<file path="config.mk">
export PLATFORM = ihp-sg13g2
export DESIGN_NAME = vend_ctrl
export DESIGN_NICKNAME = d
export VERILOG_FILES = /design/src/rtl/vend_pkg.sv /design/src/rtl/vend_ctrl_bin_to_bcd.sv /design/src/rtl/vend_ctrl.sv
export SDC_FILE = /design/constraint.sdc
export NUM_CORES = 1
export LEC_CHECK = 0
export BUFFER_PORTS_ARGS = -buffer_cell sg13g2_buf_4
export CAP_MARGIN = 20
export CORE_AREA = 18 18 198 201
export CTS_CLUSTER_DIAMETER = 60
export DETAILED_ROUTE_END_ITERATION = 12
export DIE_AREA = 0 0 216 219
export PLACE_DENSITY = 0.77
export SLEW_MARGIN = 15
export SYNTH_ARGS = -nofsm -noshare
export SYNTH_HDL_FRONTEND = slang
export SYNTH_SLANG_ARGS = --single-unit
</file>
<file path="constraint.sdc">
create_clock -name clk -period 6.4 [get_ports clk]
set_input_delay 1.92 -clock clk [delete_from_list [all_inputs] [get_ports clk]]
set_output_delay 1.92 -clock clk [all_outputs]
set_load 0.01 [all_outputs]
</file>
<file path="src/rtl/vend_pkg.sv">
// vend_pkg: shared definitions for the vending machine.
//   - display state codes (also decoded by the seven-segment generator)
//   - accepted coin bounds and accumulator ceilings
//   - price_of(id): unit price in yuan of each of the four items
package vend_pkg;

    // Display state codes
    localparam logic [3:0] ST_OFF     = 4'b0000;
    localparam logic [3:0] ST_INQUIRE = 4'b0001;
    localparam logic [3:0] ST_ADD     = 4'b0011;
    localparam logic [3:0] ST_COIN    = 4'b0010;
    localparam logic [3:0] ST_SUCCESS = 4'b0110;
    localparam logic [3:0] ST_FAILURE = 4'b0111;
    localparam logic [3:0] ST_SOLDOUT = 4'b1000;

    // Coins outside [COIN_MIN, COIN_MAX] are ignored
    localparam logic [3:0] COIN_MIN = 4'd1;
    localparam logic [3:0] COIN_MAX = 4'd10;

    // Two-digit and three-digit display ceilings
    localparam logic [6:0] PAID_MAX  = 7'd99;
    localparam logic [9:0] TOTAL_MAX = 10'd999;

    // Unit price per item id
    function automatic logic [6:0] price_of(input logic [1:0] item_id);
        logic [6:0] price_v;
        case (item_id)
            2'd0:    price_v = 7'd3;
            2'd1:    price_v = 7'd4;
            2'd2:    price_v = 7'd5;
            2'd3:    price_v = 7'd6;
            default: price_v = 7'd3;
        endcase
        return price_v;
    endfunction

endpackage

</file>
<file path="src/rtl/vend_ctrl_bin_to_bcd.sv">
// bin_to_bcd: combinational double-dabble converter.
//   bin  : 10-bit binary value (0..999 is the meaningful range)
//   huns : BCD hundreds digit
//   tens : BCD tens digit
//   ones : BCD ones digit
module bin_to_bcd
    import vend_pkg::*;
(
    input  logic [9:0] bin,
    output logic [3:0] huns,
    output logic [3:0] tens,
    output logic [3:0] ones
);

    // A BCD column holding 5..9 must be corrected by +3 before it is doubled
    function automatic logic [3:0] add3(input logic [3:0] digit);
        return (digit > 4'd4) ? (digit + 4'd3) : digit;
    endfunction

    // Layout: [21:18] hundreds, [17:14] tens, [13:10] ones, [9:0] binary
    logic [21:0] scratch_s;

    // Shift the binary value into the BCD columns one bit at a time
    always_comb begin
        scratch_s = {12'd0, bin};
        for (int i = 0; i < 10; i++) begin
            scratch_s[21:18] = add3(scratch_s[21:18]);
            scratch_s[17:14] = add3(scratch_s[17:14]);
            scratch_s[13:10] = add3(scratch_s[13:10]);
            scratch_s        = {scratch_s[20:0], 1'b0};
        end
    end

    assign huns = scratch_s[21:18];
    assign tens = scratch_s[17:14];
    assign ones = scratch_s[13:10];

endmodule

</file>
<file path="src/rtl/vend_ctrl.sv">
// vend_ctrl: vending machine transaction sequencer.
// Owns the display state code, current item, per-item stock, payment,
// change and revenue accounting and the one-second timeouts.
// Ports:
//   clk, rst_n             : clock, asynchronous active-low reset
//   tick_1s                : one-cycle strobe per second
//   power                  : level, low forces OFF
//   btn_next/buy/cancel    : one-cycle button strobes
//   coin_valid, coin_val   : coin strobe and value in yuan
//   state, id, qty         : display state code, item, quantity
//   id_change, done        : registered one-cycle pulses
//   *_tens/*_ones/*_huns   : BCD views of stock, bill, paid, charge, total
module vend_ctrl
    import vend_pkg::*;
#(
    parameter int INIT_STOCK   = 10,
    parameter int COIN_TIMEOUT = 30,
    parameter int MSG_HOLD     = 2,
    parameter int MAX_QTY      = 9
) (
    input  logic       clk,
    input  logic       rst_n,
    input  logic       tick_1s,
    input  logic       power,
    input  logic       btn_next,
    input  logic       btn_buy,
    input  logic       btn_cancel,
    input  logic       coin_valid,
    input  logic [3:0] coin_val,
    output logic [3:0] state,
    output logic [1:0] id,
    output logic       id_change,
    output logic [3:0] qty,
    output logic [3:0] stock_tens,
    output logic [3:0] stock_ones,
    output logic [3:0] bill_tens,
    output logic [3:0] bill_ones,
    output logic [3:0] paid_tens,
    output logic [3:0] paid_ones,
    output logic [3:0] charge_tens,
    output logic [3:0] charge_ones,
    output logic [3:0] total_huns,
    output logic [3:0] total_tens,
    output logic [3:0] total_ones,
    output logic       done
);

    localparam logic [6:0] INIT_STOCK_C = 7'(INIT_STOCK);
    localparam logic [4:0] COIN_TMO_C   = 5'(COIN_TIMEOUT);
    localparam logic [4:0] MSG_HOLD_C   = 5'(MSG_HOLD);
    localparam logic [6:0] MAX_QTY_C    = 7'(MAX_QTY);

    // Registers
    logic [3:0] state_r;
    logic [1:0] id_r;
    logic [3:0] qty_r;
    logic [6:0] paid_r;
    logic [6:0] bill_r;
    logic [6:0] charge_r;
    logic [9:0] total_r;
    logic [4:0] timer_r;
    logic       id_change_r;
    logic       done_r;
    logic [6:0] stock_r [4];

    // Next values
    logic [3:0] state_nxt_s;
    logic [1:0] id_nxt_s;
    logic [3:0] qty_nxt_s;
    logic [6:0] paid_nxt_s;
    logic [6:0] bill_nxt_s;
    logic [6:0] charge_nxt_s;
    logic [9:0] total_nxt_s;
    logic [4:0] timer_nxt_s;
    logic       id_change_nxt_s;
    logic       done_nxt_s;
    logic       stock_dec_s;

    // Shared decode
    logic [6:0]  stock_cur_s;
    logic        coin_ok_s;
    logic [7:0]  paid_sum_s;
    logic [6:0]  paid_new_s;
    logic        pay_done_s;
    logic        expire_s;
    logic [6:0]  qty_lim_s;
    logic [6:0]  bill_calc_s;
    logic [10:0] total_sum_s;
    logic [9:0]  total_sat_s;

    assign stock_cur_s = stock_r[id_r];
    assign coin_ok_s   = coin_valid && (coin_val >= COIN_MIN) && (coin_val <= COIN_MAX);
    assign paid_sum_s  = {1'b0, paid_r} + {4'b0000, coin_val};
    // Payment is applied before any cancel or timeout decision in the same cycle
    assign paid_new_s  = !coin_ok_s ? paid_r :
                         (paid_sum_s > {1'b0, PAID_MAX}) ? PAID_MAX : paid_sum_s[6:0];
    assign pay_done_s  = coin_ok_s && (paid_new_s >= bill_r);
    // Expiry is the tick that would take the timer from 1 to 0
    assign expire_s    = tick_1s && (timer_r == 5'd1);
    assign qty_lim_s   = (stock_cur_s < MAX_QTY_C) ? stock_cur_s : MAX_QTY_C;
    assign bill_calc_s = price_of(id_r) * {3'b000, qty_r};
    assign total_sum_s = {1'b0, total_r} + {4'b0000, bill_r};
    assign total_sat_s = (total_sum_s > {1'b0, TOTAL_MAX}) ? TOTAL_MAX : total_sum_s[9:0];

    // FSM state register
    always_ff @(posedge clk or negedge rst_n) begin
        if (!rst_n) begin
            state_r <= ST_OFF;
        end else begin
            state_r <= state_nxt_s;
        end
    end

    // FSM next-state logic; power low overrides every state
    always_comb begin
        state_nxt_s = state_r;
        if (!power) begin
            state_nxt_s = ST_OFF;
        end else begin
            case (state_r)
                ST_OFF: begin
                    state_nxt_s = ST_INQUIRE;
                end
                ST_INQUIRE: begin
                    if (btn_cancel) begin
                        state_nxt_s = state_r;
                    end else if (btn_buy) begin
                        if (stock_cur_s == 7'd0) begin
                            state_nxt_s = ST_SOLDOUT;
                        end else begin
                            state_nxt_s = ST_ADD;
                        end
                    end else begin
                        state_nxt_s = state_r;
                    end
                end
                ST_ADD: begin
                    if (btn_cancel) begin
                        state_nxt_s = ST_INQUIRE;
                    end else if (btn_buy) begin
                        state_nxt_s = ST_COIN;
                    end else begin
                        state_nxt_s = state_r;
                    end
                end
                ST_COIN: begin
                    if (pay_done_s) begin
                        state_nxt_s = ST_SUCCESS;
                    end else if (btn_cancel || expire_s) begin
                        state_nxt_s = ST_FAILURE;
                    end else begin
                        state_nxt_s = state_r;
                    end
                end
                ST_SUCCESS, ST_FAILURE, ST_SOLDOUT: begin
                    if (expire_s) begin
                        state_nxt_s = ST_INQUIRE;
                    end else begin
                        state_nxt_s = state_r;
                    end
                end
                default: begin
                    state_nxt_s = ST_OFF;
                end
            endcase
        end
    end

    // FSM output logic: next values of the datapath registers and pulses
    always_comb begin
        id_nxt_s        = id_r;
        qty_nxt_s       = qty_r;
        paid_nxt_s      = paid_r;
        bill_nxt_s      = bill_r;
        charge_nxt_s    = charge_r;
        total_nxt_s     = total_r;
        timer_nxt_s     = timer_r;
        id_change_nxt_s = 1'b0;
        done_nxt_s      = 1'b0;
        stock_dec_s     = 1'b0;
        if (!power) begin
            // Losing power abandons the transaction; stock and revenue survive
            qty_nxt_s    = 4'd0;
            paid_nxt_s   = 7'd0;
            bill_nxt_s   = 7'd0;
            charge_nxt_s = 7'd0;
        end else begin
            case (state_r)
                ST_OFF: begin
                    id_nxt_s        = 2'd0;
                    id_change_nxt_s = (id_r != 2'd0);
                end
                ST_INQUIRE: begin
                    if (btn_cancel) begin
                        id_nxt_s = id_r;
                    end else if (btn_buy) begin
                        if (stock_cur_s == 7'd0) begin
                            timer_nxt_s = MSG_HOLD_C;
                        end else begin
                            qty_nxt_s = 4'd1;
                        end
                    end else if (btn_next) begin
                        id_nxt_s        = id_r + 2'd1;
                        id_change_nxt_s = 1'b1;
                    end else begin
                        id_nxt_s = id_r;
                    end
                end
                ST_ADD: begin
                    if (btn_cancel) begin
                        qty_nxt_s = 4'd0;
                    end else if (btn_buy) begin
                        bill_nxt_s  = bill_calc_s;
                        paid_nxt_s  = 7'd0;
                        timer_nxt_s = COIN_TMO_C;
                    end else if (btn_next) begin
                        // Quantity cycles 1..min(stock, MAX_QTY)
                        qty_nxt_s = ({3'b000, qty_r} >= qty_lim_s) ? 4'd1 : (qty_r + 4'd1);
                    end else begin
                        qty_nxt_s = qty_r;
                    end
                end
                ST_COIN: begin
                    paid_nxt_s = paid_new_s;
                    if (pay_done_s) begin
                        charge_nxt_s = paid_new_s - bill_r;
                        stock_dec_s  = 1'b1;
                        total_nxt_s  = total_sat_s;
                        timer_nxt_s  = MSG_HOLD_C;
                    end else if (btn_cancel || expire_s) begin
                        charge_nxt_s = paid_new_s;
                        timer_nxt_s  = MSG_HOLD_C;
                    end else if (tick_1s) begin
                        timer_nxt_s = timer_r - 5'd1;
                    end else begin
                        timer_nxt_s = timer_r;
                    end
                end
                ST_SUCCESS, ST_FAILURE, ST_SOLDOUT: begin
                    if (expire_s) begin
                        qty_nxt_s    = 4'd0;
                        paid_nxt_s   = 7'd0;
                        bill_nxt_s   = 7'd0;
                        charge_nxt_s = 7'd0;
                        done_nxt_s   = 1'b1;
                    end else if (tick_1s) begin
                        timer_nxt_s = timer_r - 5'd1;
                    end else begin
                        timer_nxt_s = timer_r;
                    end
                end
                default: begin
                    qty_nxt_s    = 4'd0;
                    paid_nxt_s   = 7'd0;
                    bill_nxt_s   = 7'd0;
                    charge_nxt_s = 7'd0;
                end
            endcase
        end
    end

    // Datapath and pulse registers
    always_ff @(posedge clk or negedge rst_n) begin
        if (!rst_n) begin
            id_r        <= 2'd0;
            qty_r       <= 4'd0;
            paid_r      <= 7'd0;
            bill_r      <= 7'd0;
            charge_r    <= 7'd0;
            total_r     <= 10'd0;
            timer_r     <= 5'd0;
            id_change_r <= 1'b0;
            done_r      <= 1'b0;
        end else begin
            id_r        <= id_nxt_s;
            qty_r       <= qty_nxt_s;
            paid_r      <= paid_nxt_s;
            bill_r      <= bill_nxt_s;
            charge_r    <= charge_nxt_s;
            total_r     <= total_nxt_s;
            timer_r     <= timer_nxt_s;
            id_change_r <= id_change_nxt_s;
            done_r      <= done_nxt_s;
        end
    end

    // Per-item stock; only a completed sale removes items
    always_ff @(posedge clk or negedge rst_n) begin
        if (!rst_n) begin
            for (int i = 0; i < 4; i++) begin
                stock_r[i] <= INIT_STOCK_C;
            end
        end else if (stock_dec_s) begin
            stock_r[id_r] <= stock_cur_s - {3'b000, qty_r};
        end
    end

    assign state     = state_r;
    assign id        = id_r;
    assign qty       = qty_r;
    assign id_change = id_change_r;
    assign done      = done_r;

    // BCD views; two-digit fields never populate their hundreds digit
    logic [3:0] unused_stock_huns_s;
    logic [3:0] unused_bill_huns_s;
    logic [3:0] unused_paid_huns_s;
    logic [3:0] unused_charge_huns_s;

    bin_to_bcd u_stock_bcd (
        .bin  ({3'b000, stock_cur_s}),
        .huns (unused_stock_huns_s),
        .tens (stock_tens),
        .ones (stock_ones)
    );

    bin_to_bcd u_bill_bcd (
        .bin  ({3'b000, bill_r}),
        .huns (unused_bill_huns_s),
        .tens (bill_tens),
        .ones (bill_ones)
    );

    bin_to_bcd u_paid_bcd (
        .bin  ({3'b000, paid_r}),
        .huns (unused_paid_huns_s),
        .tens (paid_tens),
        .ones (paid_ones)
    );

    bin_to_bcd u_charge_bcd (
        .bin  ({3'b000, charge_r}),
        .huns (unused_charge_huns_s),
        .tens (charge_tens),
        .ones (charge_ones)
    );

    bin_to_bcd u_total_bcd (
        .bin  (total_r),
        .huns (total_huns),
        .tens (total_tens),
        .ones (total_ones)
    );

endmodule

</file>
==> Yosys cells after proc, flatten, opt, wreduce, memory -nomap -nowiden <==
Cells that the tools add are included.
{ "classes": {"reduce_logical": 25, "mul": 1, "magnitude_cmp": 61, "n_eq_ne": 32, "add_sub_neg": 59, "n_bitwise": 1, "muxes": 121} }
{ "op_table": {"columns": ["cell", "n"], "rows": [
  ["4-bit two-way mux", 53],
  ["4-bit by 3-bit greater-than comparator with 1-bit output, second input constant", 41],
  ["4-bit by 2-bit adder with 4-bit output, second input constant", 29],
  ["7-bit two-way mux", 16],
  ["7-bit one-hot mux with 4 select lines", 2],
  ["3-bit two-way mux", 17],
  ["5-bit two-way mux", 9],
  ["7-bit one-hot mux with 3 select lines", 2],
  ["3-bit by 2-bit adder with 3-bit output, second input constant", 13],
  ["28-bit bitwise mux", 1],
  ["2-bit inequality test, second input constant", 12],
  ["4-bit one-hot mux with 5 select lines", 1],
  ["5-bit one-hot mux with 4 select lines", 1],
  ["3-bit inequality test, second input constant", 6],
  ["4-bit inequality test, second input constant", 4],
  ["4-bit one-hot mux with 4 select lines", 1],
  ["7-bit binary-select mux with 2-bit select", 1],
  ["7-bit demux with 2-bit select", 1],
  ["1-bit by 2-bit adder with 3-bit output, second input constant", 4],
  ["2-bit by 2-bit adder with 3-bit output, second input constant", 4],
  ["1-bit by 3-bit greater-than comparator with 1-bit output, second input constant", 4],
  ["2-bit by 3-bit greater-than comparator with 1-bit output, second input constant", 4],
  ["10-bit by 7-bit adder with 11-bit output", 1],
  ["11-bit by 10-bit greater-than comparator with 1-bit output, second input constant", 1],
  ["44 further kinds", 72]
]} }
{ "word_totals": {"wordCells": 314, "register_bits": 76, "out_inout_bits": 56, "input_bits": 12} }

==> Logic depth before layout (Yosys ltp) <==
Gate-level depths: netlist (run 1).
{ "depth": {"ltp_word": 16, "depth_mapped": 20, "ltp_nobuf": 12} }

==> Hierarchy <==
From an unflattened synthesis (run 1), not the netlist that was laid out.
{ "hier_totals": {"cells_unflattened": 1882, "area_unflattened_um2": 21813.3} }
{ "modules_own_cells": {"columns": ["mod", "seq_area_each_um2", "cells_each", "area_each_um2", "n_inst"], "rows": [
  ["bin_to_bcd", 0.0, 233, 2264.0, 5],
  ["vend_ctrl", 3723.1, 717, 10493.5, 1]
]} }

==> Least setup slack after synthesis (run 1) <==
No wires, ideal clock.
{ "synth_path": {"kind": "in2reg", "startpoint": "in coin_val[1]", "endpoint": "reg stock_r[27] (netlist name)", "arrival_time_ns": 3.985, "setup_time_ns": 0.119, "n_path_buf": 8, "path_slack_ns": 2.296, "required_ns": 6.281, "stages": 20, "path_cell_list": "buf_8 > a22oi_1 > buf_4 > o21ai_1 > buf_2 > a21oi_1 > mux2_1 > nor2_2 > a21o_1 > buf_2 > a221oi_1 > or4_1 > buf_4 > a221oi_1 > buf_4 > nor3_2 > buf_8 > and2_1 > buf_4 > mux2_1"} }
{ "synth_via": {"elab_chain_cells": 9, "word_cells_on_any_way": 13, "cone_classes": "add/sub: 1; order compare: 4; mux: 5; reduce/logical: 3"} }
{ "synth_rtl": {"columns": ["element", "line", "text"], "rows": [
  ["from (decl)", "vend_ctrl.sv:29", "input logic [3:0] coin_val,"],
  ["7-bit by 4-bit adder with 8-bit output or 4-bit by 1-bit greater-or-equal comparator with 1-bit output (tied branches)", "vend_ctrl.sv:93, vend_ctrl.sv:92", null],
  ["8-bit by 7-bit greater-than comparator with 1-bit output or 1-bit logical AND (tied branches)", "vend_ctrl.sv:96, vend_ctrl.sv:92", null],
  ["7-bit two-way mux or 1-bit logical AND (tied branches)", "vend_ctrl.sv:96, vend_ctrl.sv:92", null],
  ["7-bit two-way mux", "vend_ctrl.sv:95", "assign paid_new_s = !coin_ok_s ? paid_r :"],
  ["7-bit greater-or-equal comparator", "vend_ctrl.sv:97", "assign pay_done_s = coin_ok_s && (paid_new_s >= bill_r);"],
  ["1-bit logical AND *", "vend_ctrl.sv:97", null],
  ["1-bit two-way mux *", "vend_ctrl.sv:225", "if (pay_done_s) begin"],
  ["1-bit two-way mux *", "vend_ctrl.sv:188", "case (state_r)"],
  ["1-bit two-way mux *", "vend_ctrl.sv:181", "if (!power) begin"],
  ["to (signal, indexed assignment)", "vend_ctrl.sv:294", "stock_r[id_r] <= stock_cur_s - {3'b000, qty_r};"],
  ["to (decl)", "vend_ctrl.sv:64", "logic [6:0] stock_r [4];"]
]} }
Mark *: on every way between the ends. The rest lies on a longest branch, timed or not.
A chain may end at the register's enable or synchronous reset.

==> Worst setup path after layout (run 1) <==
{ "layout_path": {"startpoint": "reg total_r[7]", "endpoint": "out total_ones[1]"} }
{ "layout_via": {"elab_chain_cells": 14, "word_cells_on_any_way": 20, "cone_classes": "add/sub: 6; order compare: 7; mux: 7"} }
{ "layout_rtl": {"columns": ["element", "line", "text"], "rows": [
  ["from (decl)", "vend_ctrl.sv:60", "logic [9:0] total_r;"],
  ["from (signal assigned)", "vend_ctrl.sv:280", "total_r <= total_nxt_s;"],
  ["3-bit by 2-bit adder with 4-bit output or 3-bit greater-than comparator (tied branches)", "vend_ctrl_bin_to_bcd.sv:17", "return (digit > 4'd4) ? (digit + 4'd3) : digit;"],
  ["4-bit two-way mux *", "vend_ctrl_bin_to_bcd.sv:17", null],
  ["4-bit by 2-bit adder with 4-bit output or 4-bit by 3-bit greater-than comparator with 1-bit output (tied branches)", "vend_ctrl_bin_to_bcd.sv:17", null],
  ["4-bit two-way mux *", "vend_ctrl_bin_to_bcd.sv:17", null],
  ["4-bit by 2-bit adder with 4-bit output or 4-bit by 3-bit greater-than comparator with 1-bit output (tied branches)", "vend_ctrl_bin_to_bcd.sv:17", null],
  ["4-bit two-way mux *", "vend_ctrl_bin_to_bcd.sv:17", null],
  ["4-bit by 3-bit greater-than comparator with 1-bit output or 4-bit by 2-bit adder with 4-bit output (tied branches)", "vend_ctrl_bin_to_bcd.sv:17", null],
  ["4-bit two-way mux *", "vend_ctrl_bin_to_bcd.sv:17", null],
  ["4-bit by 2-bit adder with 4-bit output or 4-bit by 3-bit greater-than comparator with 1-bit output (tied branches)", "vend_ctrl_bin_to_bcd.sv:17", null],
  ["4-bit two-way mux *", "vend_ctrl_bin_to_bcd.sv:17", null],
  ["4-bit by 2-bit adder with 4-bit output or 4-bit by 3-bit greater-than comparator with 1-bit output (tied branches)", "vend_ctrl_bin_to_bcd.sv:17", null],
  ["4-bit two-way mux *", "vend_ctrl_bin_to_bcd.sv:17", null],
  ["4-bit by 3-bit greater-than comparator with 1-bit output *", "vend_ctrl_bin_to_bcd.sv:17", null],
  ["4-bit two-way mux *", "vend_ctrl_bin_to_bcd.sv:17", null],
  ["to (decl)", "vend_ctrl.sv:44", "output logic [3:0] total_ones,"]
]} }
Marked as above.

==> results.yml, run 1 <==
layout:
  fin_area_um2: 17200
  synthToLayoutAreaGrowth_pct: 8.00
  diodes: 0
  layout-drive-gt1-share_pct: 7.71
  fin_nets: 1371
  finish.utilization_pct: 52.7
placement:
  io_buffers: 67
  gp_congestion: 0.519
  dp_hpwl_mm: 26.1
  pre_cts_ws_ps: 1580
  post_dp_cell_area_um2: 16400
power_and_ir_drop:
  powerDensity_nw_per_um2: 112
  p_int_mw: 1.37
  netSwitchingFraction_pct: 28.6
  seq_power_share_pct: 39.4
  p_total_mw: 1.92
  pwr-share-clk_pct: 27.8
  ir_worst_vdd_uv: 1400
  leakage_nw: 1040
  power_frac_comb_pct: 32.7
  p_sw_mw: 0.549
timing:
  tightest_slew_ps: 420
  fin_crit_sh_pct: 71.8
  setup_viol_count_final: 0
  slew_viol_final: 0
  hold_viol_final: 0
  fin_skew_ps: 7.33
  fin_crit_ps: 4590
  tns_ps: 0
  fmax_ghz: 0.218
  fin_ws_ps: 1810
  drv_fanout: 1
  max_slew_margin_pct: 83.3
  rsz0062_at_grt: "false"
worst_setup_path:
  regToRegStartpoint: "paid_r[2]"
  crit_path_start: "total_r[7]"
  cp-start-kind: "flip-flop"
  path_max_fanout: 7
  critPathKind: "reg2out"
  critPathArrivalTime_ps: 2670
  worstPathRequired_ps: 4480
  crit_path_end_kind: "output port"
synthesis:
  yosys_most_used_dff: "dfrbpq_1"
  synth.most_common_cell: "nor2_1"
  synth_seq_area_share_pct: 23.4
  syn_inst: 1299
  synth_top_area_share_pct: 23.4
  syn_area_per_cell_um2: 12.2
  synth_cell_types: 42
  ys_top_cells_by_count: "nor2_1, o21ai_1, nand2_1, buf_1, a21oi_1"
  yosysTopAreaCell: "dfrbpq_1"
  ys_top_cells_by_area: "dfrbpq_1, o21ai_1, nor2_1"
  mappedNetlistNets: 1311
  yosys_warnings: 1
  syn-cell-area_um2: 15900
  synth_seq_cells: 76
cts:
  clk_latency_ps: 300
  hold_buffers: 0
  post_cts_resized: 0
  path_clk_slew_ps: 30
  cts.htree.levels: 4
  cts_tree: "done"
  cts_buffer_depth: 2
  cts_buffers: 17
  cts.sinks: 76
  postCtsSetupBuffers: 0
  cts_root_buf: "buf_8"
detailed_routing:
  vias: 9216
  wl_metal2_mm: 16.1
  detail-route-antenna-nets: 0
  wire_per_inst_um: 24.0
  vias_per_cell: 6.77
  wl_metal4_mm: 1.45
  drt_iter0_drc: 539
  dr_wl_metal3_mm: 15.1
  drcViolationCount: 0
  routed_wl_mm: 32.6
  drt-pass1-iter-count: 5
run:
  maxCapViolCount: 0
die:
  core_area_um2: 32600
  die_area_um2: 47300
  num_io_pins: 68
  std_cell_rows: 48
  chipHeight_um: 219
  die_w_um: 216
  start_util_pct: 48.8
  taps: 0
global_route:
  overflow: 0
  grt_pass1_wl_mm: 53.2
  grt_max_degree: 17
  grt_pass1_vias: 8847
  antenna_found_initial: 0
  grtUsageTotal_pct: 9.06
run_status:
  status: "complete, but fails checks"
  violations: "fanout limit"
min_path:
  min_from: "bill_r[3]"
  hp-class: "reg2reg"
==> flip-flops by register name (all words and copies together), names as in the netlist <==
register	cells
stock_r	28
total_r	10
bill_r	7
charge_r	7
paid_r	7
timer_r	5
qty	4
state	4
id	2
done	1
id_change	1
==> per-layer routing <==
layer,track usage (%),share of wire [%]
Metal5,0,0.025
Metal2,22.4,49
Metal4,0.160,4.4
Metal3,14.6,46
==> cells in the final DEF, fill, tap and decap left out, types with 13 or more instances in the layout <==
cell / netlist / routed
dfrbpq_1: 76 / 76
a22oi_1: 44 / 44
and2_1: 33 / 33
buf_4: 10 / 67
buf_16: 1 / 16
or2_1: 17 / 17
a21oi_1: 92 / 92
a21o_1: 32 / 32
xnor2_1: 39 / 39
nor3_1: 37 / 37
nor2b_1: 21 / 21
nand3_1: 51 / 51
nand2_1: 126 / 126
mux2_1: 52 / 52
and3_1: 13 / 13
nor2_1: 150 / 150
buf_1: 99 / 108
o21ai_1: 149 / 149
inv_1: 62 / 66
nand2b_1: 28 / 28
nand4_1: 14 / 14
a221oi_1: 31 / 31
nor4_1: 22 / 22
==> cell families (layout without fill, tap and decap cells) <==
kind of cell	count (synthesis)	after routing	share of synthesized area, %
flops	76	76	23.4
simple gates	564	564	31.4
buf+inv	197	259	10.1
mux	61	61	8.10
compound gates	352	352	22.5
xor+xnor	49	49	4.48
==> power by group through the flow <==
stage,clock (mW),sequential (mW),combinational [mW]
finish,0.534,0.758,0.629
detailed placement,0,0.763,0.622
floorplan,0,0.741,0.473
global placement,0,0.762,0.614
global route,0.558,0.763,0.692
CTS,0.542,0.758,0.626
==> worst max-delay path, cell delays in order (launching register included) <==
cell and delay [ps]:
dfrbpq_1 200, buf_1 140, buf_1 160, xnor2_1 180, mux2_1 150, a221oi_1 150, mux2_1 190, nand2_1 170
a21oi_1 290, mux2_1 230, xor2_1 130, nor2_1 80, a21oi_1 110, mux2_1 120, buf_4 90
==> stage by stage <==
stage | hold WS [ps] | instances
finish | 292 | 1361
floorplan | 288 | 1299
CTS | 298 | 1361
global placement | 288 | 1340
global route | 320 | 1361
detailed placement | 292 | 1340
==> final timing paths <==
path | to | slack (ps) | depth (start not counted)
worst max-delay path | total_ones[1] | 1810 | 14
worst min-delay path | bill_r[3] | 290 | 2
worst max register to register | stock_r[5] | 3130 | 15
worst min register to register | bill_r[3] | 290 | 2
max in group asynchronous | timer_r[0] | 3430 | 6
min in group asynchronous | total_r[7] | 1830 | 1
==> final cells by class <==
type / count / area [um^2]
fill: 1948 / 15400
inverter: 63 / 345
clock inverter: 4 / 21.8
clock buffer: 17 / 749
timing repair buffer: 175 / 1760
multi-input combinational: 1026 / 10600
sequential: 76 / 3720
Note: power is estimated with default switching activity, not from simulation.
==> run 2: changes to the inputs <==
- clock period: 6.4 -> 4.3 ns (I/O delays scaled with it)
==> results.yml, run 2 (synthesis results as in run 1) <==
worst_setup_path:
  cp_cell_sequence: "buf_1 > buf_1 > nand2_1 > nor2_1 > nand2_1 > a21oi_1 > nor2b_1 > a21oi_1 > mux2_1 > xor2_1 > nor2_1 > a21oi_1 > mux2_1 > buf_4"
  regToRegSetupSlack_ps: 1350
  critPathArrivalTime_ps: 2650
  crit_path_start: "total_r[8]"
  worstPathRequired_ps: 3010
  reg2reg_to: "stock_r[15]"
  reg2reg_depth: 13
  crit_path_end: "total_ones[1]"
  cp_slowest_stage_delay_ps: 270
  cp_common_cell: "a21oi_1"
  cp-start-kind: "flip-flop"
  path_max_fanout: 8
  critPathKind: "reg2out"
  regToRegStartpoint: "paid_r[2]"
  crit_path_end_kind: "output port"
  crit_slowest_cell: "a21oi_1"
power_and_ir_drop:
  ir_worst_vdd_uv: 2530
  leakage_nw: 1030
  powerDensity_nw_per_um2: 167
  p_total_mw: 2.88
run_status:
  status: "complete, but fails checks"
  violations: "fanout limit"
cts:
  cts_buffer_depth: 2
  path_clk_slew_ps: 30
  cts_root_buf: "buf_8"
  post_cts_resized: 0
  cts.htree.levels: 4
  cts_tree: "done"
  cts_buffers: 17
  hold_buffers: 0
  clk_latency_ps: 300
  postCtsSetupBuffers: 0
  cts.sinks: 76
timing:
  hold_viol_final: 0
  rsz0062_at_grt: "false"
  fin_crit_ps: 3940
  fin_ws_ps: 362
  whs_ps: 290
  tightest_slew_ps: 452
  max_slew_margin_pct: 82.0
  fin_skew_ps: 11.7
  slew_viol_final: 0
  setup_viol_count_final: 0
  tns_ps: 0
  fmax_ghz: 0.254
  drv_fanout: 1
  fin_crit_sh_pct: 91.6
global_route:
  antenna_found_initial: 0
  grtUsageTotal_pct: 9.30
  grt_max_degree: 17
  overflow: 0
  grt_pass1_wl_mm: 54.9
  grt_pass1_vias: 9169
die:
  chipHeight_um: 219
  taps: 0
  die_area_um2: 47300
  die_w_um: 216
  std_cell_rows: 48
  core_area_um2: 32600
  num_io_pins: 68
  start_util_pct: 48.8
detailed_routing:
  wl_metal4_mm: 1.59
  drt_iter0_drc: 622
  drcViolationCount: 0
  detail-route-antenna-nets: 0
  vias_per_cell: 6.88
  drt-pass1-iter-count: 5
  vias: 9394
  wire_per_inst_um: 24.5
  wl_metal2_mm: 16.4
  routed_wl_mm: 33.4
  dr_wl_metal3_mm: 15.4
layout:
  regArea_um2: 3720
  layout_commonest_cell: "nor2_1"
  fin_nets: 1375
  layout-drive-gt1-share_pct: 7.69
  largest_reg_flops: 28
  synthToLayoutAreaGrowth_pct: 8.18
  finish.utilization_pct: 52.8
  reg_top3: "stock_r (28), total_r (10)"
  multi_input_area_um2: 10600
  top_register: "stock_r"
  fillers: 1986
  final-instance-count-excl-fill: 1365
  fin_area_um2: 17200
  diodes: 0
  final_cell_mix: "nor2_1, o21ai_1, nand2_1"
placement:
  post_dp_cell_area_um2: 16400
  pre_cts_ws_ps: 136
  io_buffers: 67
  dp_hpwl_mm: 26.3
  gp_congestion: 0.519
  dp_cells: 1344
run:
  maxCapViolCount: 0
min_path:
  hp-class: "reg2reg"
run 2: worst min-delay path by stage:
stage                      from           to  slack [ps]  depth (start not counted)
finish              charge_r[1]  charge_r[1]         290                          2
global route        charge_r[1]  charge_r[1]         320                          2
CTS                 charge_r[1]  charge_r[1]         290                          2
detailed placement  charge_r[1]  charge_r[1]         280                          2
global placement    charge_r[1]  charge_r[1]         280                          2
floorplan            timer_r[3]   timer_r[3]         290                          2
run 2: power by group:
| part | internal (mW) | total, mW | switching, mW |
|---|---|---|---|
| clock network | 0.559 | 0.800 | 0.241 |
| logic | 0.420 | 0.959 | 0.539 |
| registers | 1.06 | 1.12 | 0.0530 |
run 2: area by class of cell:
cell class                 count  area share (%)
multi-input combinational   1026            61.5
sequential                    76            21.7
timing repair buffer         179            10.4
clock buffer                  17            4.36
inverter                      63            2.01
clock inverter                 4           0.127
run 2: critical path, delay by kind of cell (launching register included):
family | cells | cell delay, ps
and+or+nand+nor | 5 | 690
AOI/OAI and AO/OA | 3 | 510
xor gates and xnor gates | 1 | 120
muxes | 2 | 340
buffers and inverters | 3 | 460
DFF | 1 | 220
run 2: per-layer routing:
layer / vias up / track usage [%] / share of wire [%]
Metal4: 11 / 0.141 / 4.7
Metal2: 4332 / 22.7 / 49
Metal3: 325 / 15.2 / 46
Metal5: - / 0 / 0.21
Metal1: 4726 / - / -
==> run 3: changes to the inputs <==
- CTS_BUF_LIST: unset -> sg13g2_buf_8
==> results.yml, run 3 (synthesis results as in run 1) <==
timing:
  hold_viol_final: 0
  fin_ws_ps: 322
  tns_ps: 0
  fin_crit_sh_pct: 92.5
  fmax_ghz: 0.251
  rsz0062_at_grt: "false"
  max_slew_margin_pct: 81.4
  fin_skew_ps: 6.02
  slew_viol_final: 0
  fin_crit_ps: 3980
  drv_fanout: 1
  tightest_slew_ps: 467
  setup_viol_count_final: 0
layout:
  top_register: "stock_r"
  largest_reg_flops: 28
  fin_nets: 1375
  layout-drive-gt1-share_pct: 7.69
  diodes: 0
  layout_commonest_cell: "nor2_1"
  synthToLayoutAreaGrowth_pct: 5.99
  final_cell_mix: "nor2_1, o21ai_1, nand2_1"
  reg_top3: "stock_r (28), total_r (10)"
power_and_ir_drop:
  power_frac_comb_pct: 37.4
  p_int_mw: 1.77
  ir_worst_vdd_uv: 2550
  pwr-share-clk_pct: 18.9
  powerDensity_nw_per_um2: 152
  seq_power_share_pct: 43.7
  netSwitchingFraction_pct: 30.5
  leakage_nw: 1040
  p_sw_mw: 0.780
die:
  std_cell_rows: 48
  taps: 0
  die_area_um2: 47300
  die_w_um: 216
  chipHeight_um: 219
  start_util_pct: 48.8
  core_area_um2: 32600
  num_io_pins: 68
detailed_routing:
  drt-pass1-iter-count: 5
  drt_iter0_drc: 586
  vias: 9303
  detail-route-antenna-nets: 0
  wire_per_inst_um: 24.2
  routed_wl_mm: 33.0
  vias_per_cell: 6.82
  drcViolationCount: 0
cts:
  clk_latency_ps: 230
  cts.htree.levels: 4
  postCtsSetupBuffers: 0
  post_cts_resized: 0
  cts_root_buf: "buf_8"
  cts_buffer_depth: 2
  path_clk_slew_ps: 30
  cts.sinks: 76
  cts_tree: "done"
  cts_buffers: 17
  hold_buffers: 0
global_route:
  grt_pass1_wl_mm: 54.5
  antenna_found_initial: 0
  grt_pass1_vias: 9124
  grt_max_degree: 17
  overflow: 0
  grtUsageTotal_pct: 9.23
worst_setup_path:
  critPathArrivalTime_ps: 4080
  critPathKind: "in2reg"
  regToRegSetupSlack_ps: 1380
  path_max_fanout: 7
  worstPathRequired_ps: 4400
  cp-start-kind: "primary input"
  crit_path_end_kind: "flip-flop"
run_status:
  status: "complete, but fails checks"
  violations: "fanout limit"
placement:
  dp_hpwl_mm: 26.3
  pre_cts_ws_ps: 136
  io_buffers: 67
  gp_congestion: 0.519
run:
  maxCapViolCount: 0
min_path:
  hp-class: "reg2reg"
==> run 3: cell count changes in the layout (fill, tap and decap cells not counted) <==
cell    change
buf_16     -16
buf_8      +16
==> run 3: power by group through the flow <==
stage	clock network [mW]	logic, mW	registers (mW)
5_1_grt	0.518	1.05	1.12
3_5_place_dp	0	0.946	1.13
4_1_cts	0.490	0.951	1.12
2_1_floorplan	0	0.704	1.10
6_report	0.482	0.955	1.12
3_3_place_gp	0	0.926	1.12
==> run 3: worst paths after layout <==
check,cells after the start,to,from
max in group asynchronous,4,paid_r[5],rst_n
hold / removal,2,charge_r[1],charge_r[1]
hold reg to reg,2,charge_r[1],charge_r[1]
min in group asynchronous,1,stock_r[14],rst_n
setup reg to reg,14,stock_r[27],paid_r[0]
setup / recovery,14,stock_r[15],coin_val[1]
==> run 3: cell type report <==
type / count / area, um^2
fill: 2017 / 15700
timing repair buffer: 179 / 1790
inverter: 63 / 345
clock buffer: 17 / 401
multi-input combinational: 1026 / 10600
sequential: 76 / 3720
clock inverter: 4 / 21.8
==> run 3: stage by stage <==
step	instance area (um^2)	total power [mW]	instances	util (%)	hold WS, ps
finish	16800	2.55	1365	51.7	293
CTS	16800	2.56	1365	51.7	289
detailed placement	16400	2.07	1344	50.4	280
global route	16800	2.69	1365	51.7	324
global placement	16400	2.05	1344	50.4	282
floorplan	15900	1.81	1299	-	288
==> run 3: critical path, cell delays in order <==
cell	delay [ps]
buf_4	70
a21o_1	130
a221oi_1	390
buf_1	240
o21ai_1	90
nor4_1	130
a21o_2	130
a22oi_1	190
a221oi_1	190
or4_1	220
a221oi_1	130
nand3b_1	340
nor2_2	320
mux2_1	220
==> run 3: per-layer routing <==
layer   vias up  routed length (um)  global-route usage [%]
Metal1     4732                   -                       -
Metal2     4258               16100                    22.4
Metal3      307               15200                    15.2
Metal4        6                1560                   0.169
Metal5        -                  64                       0
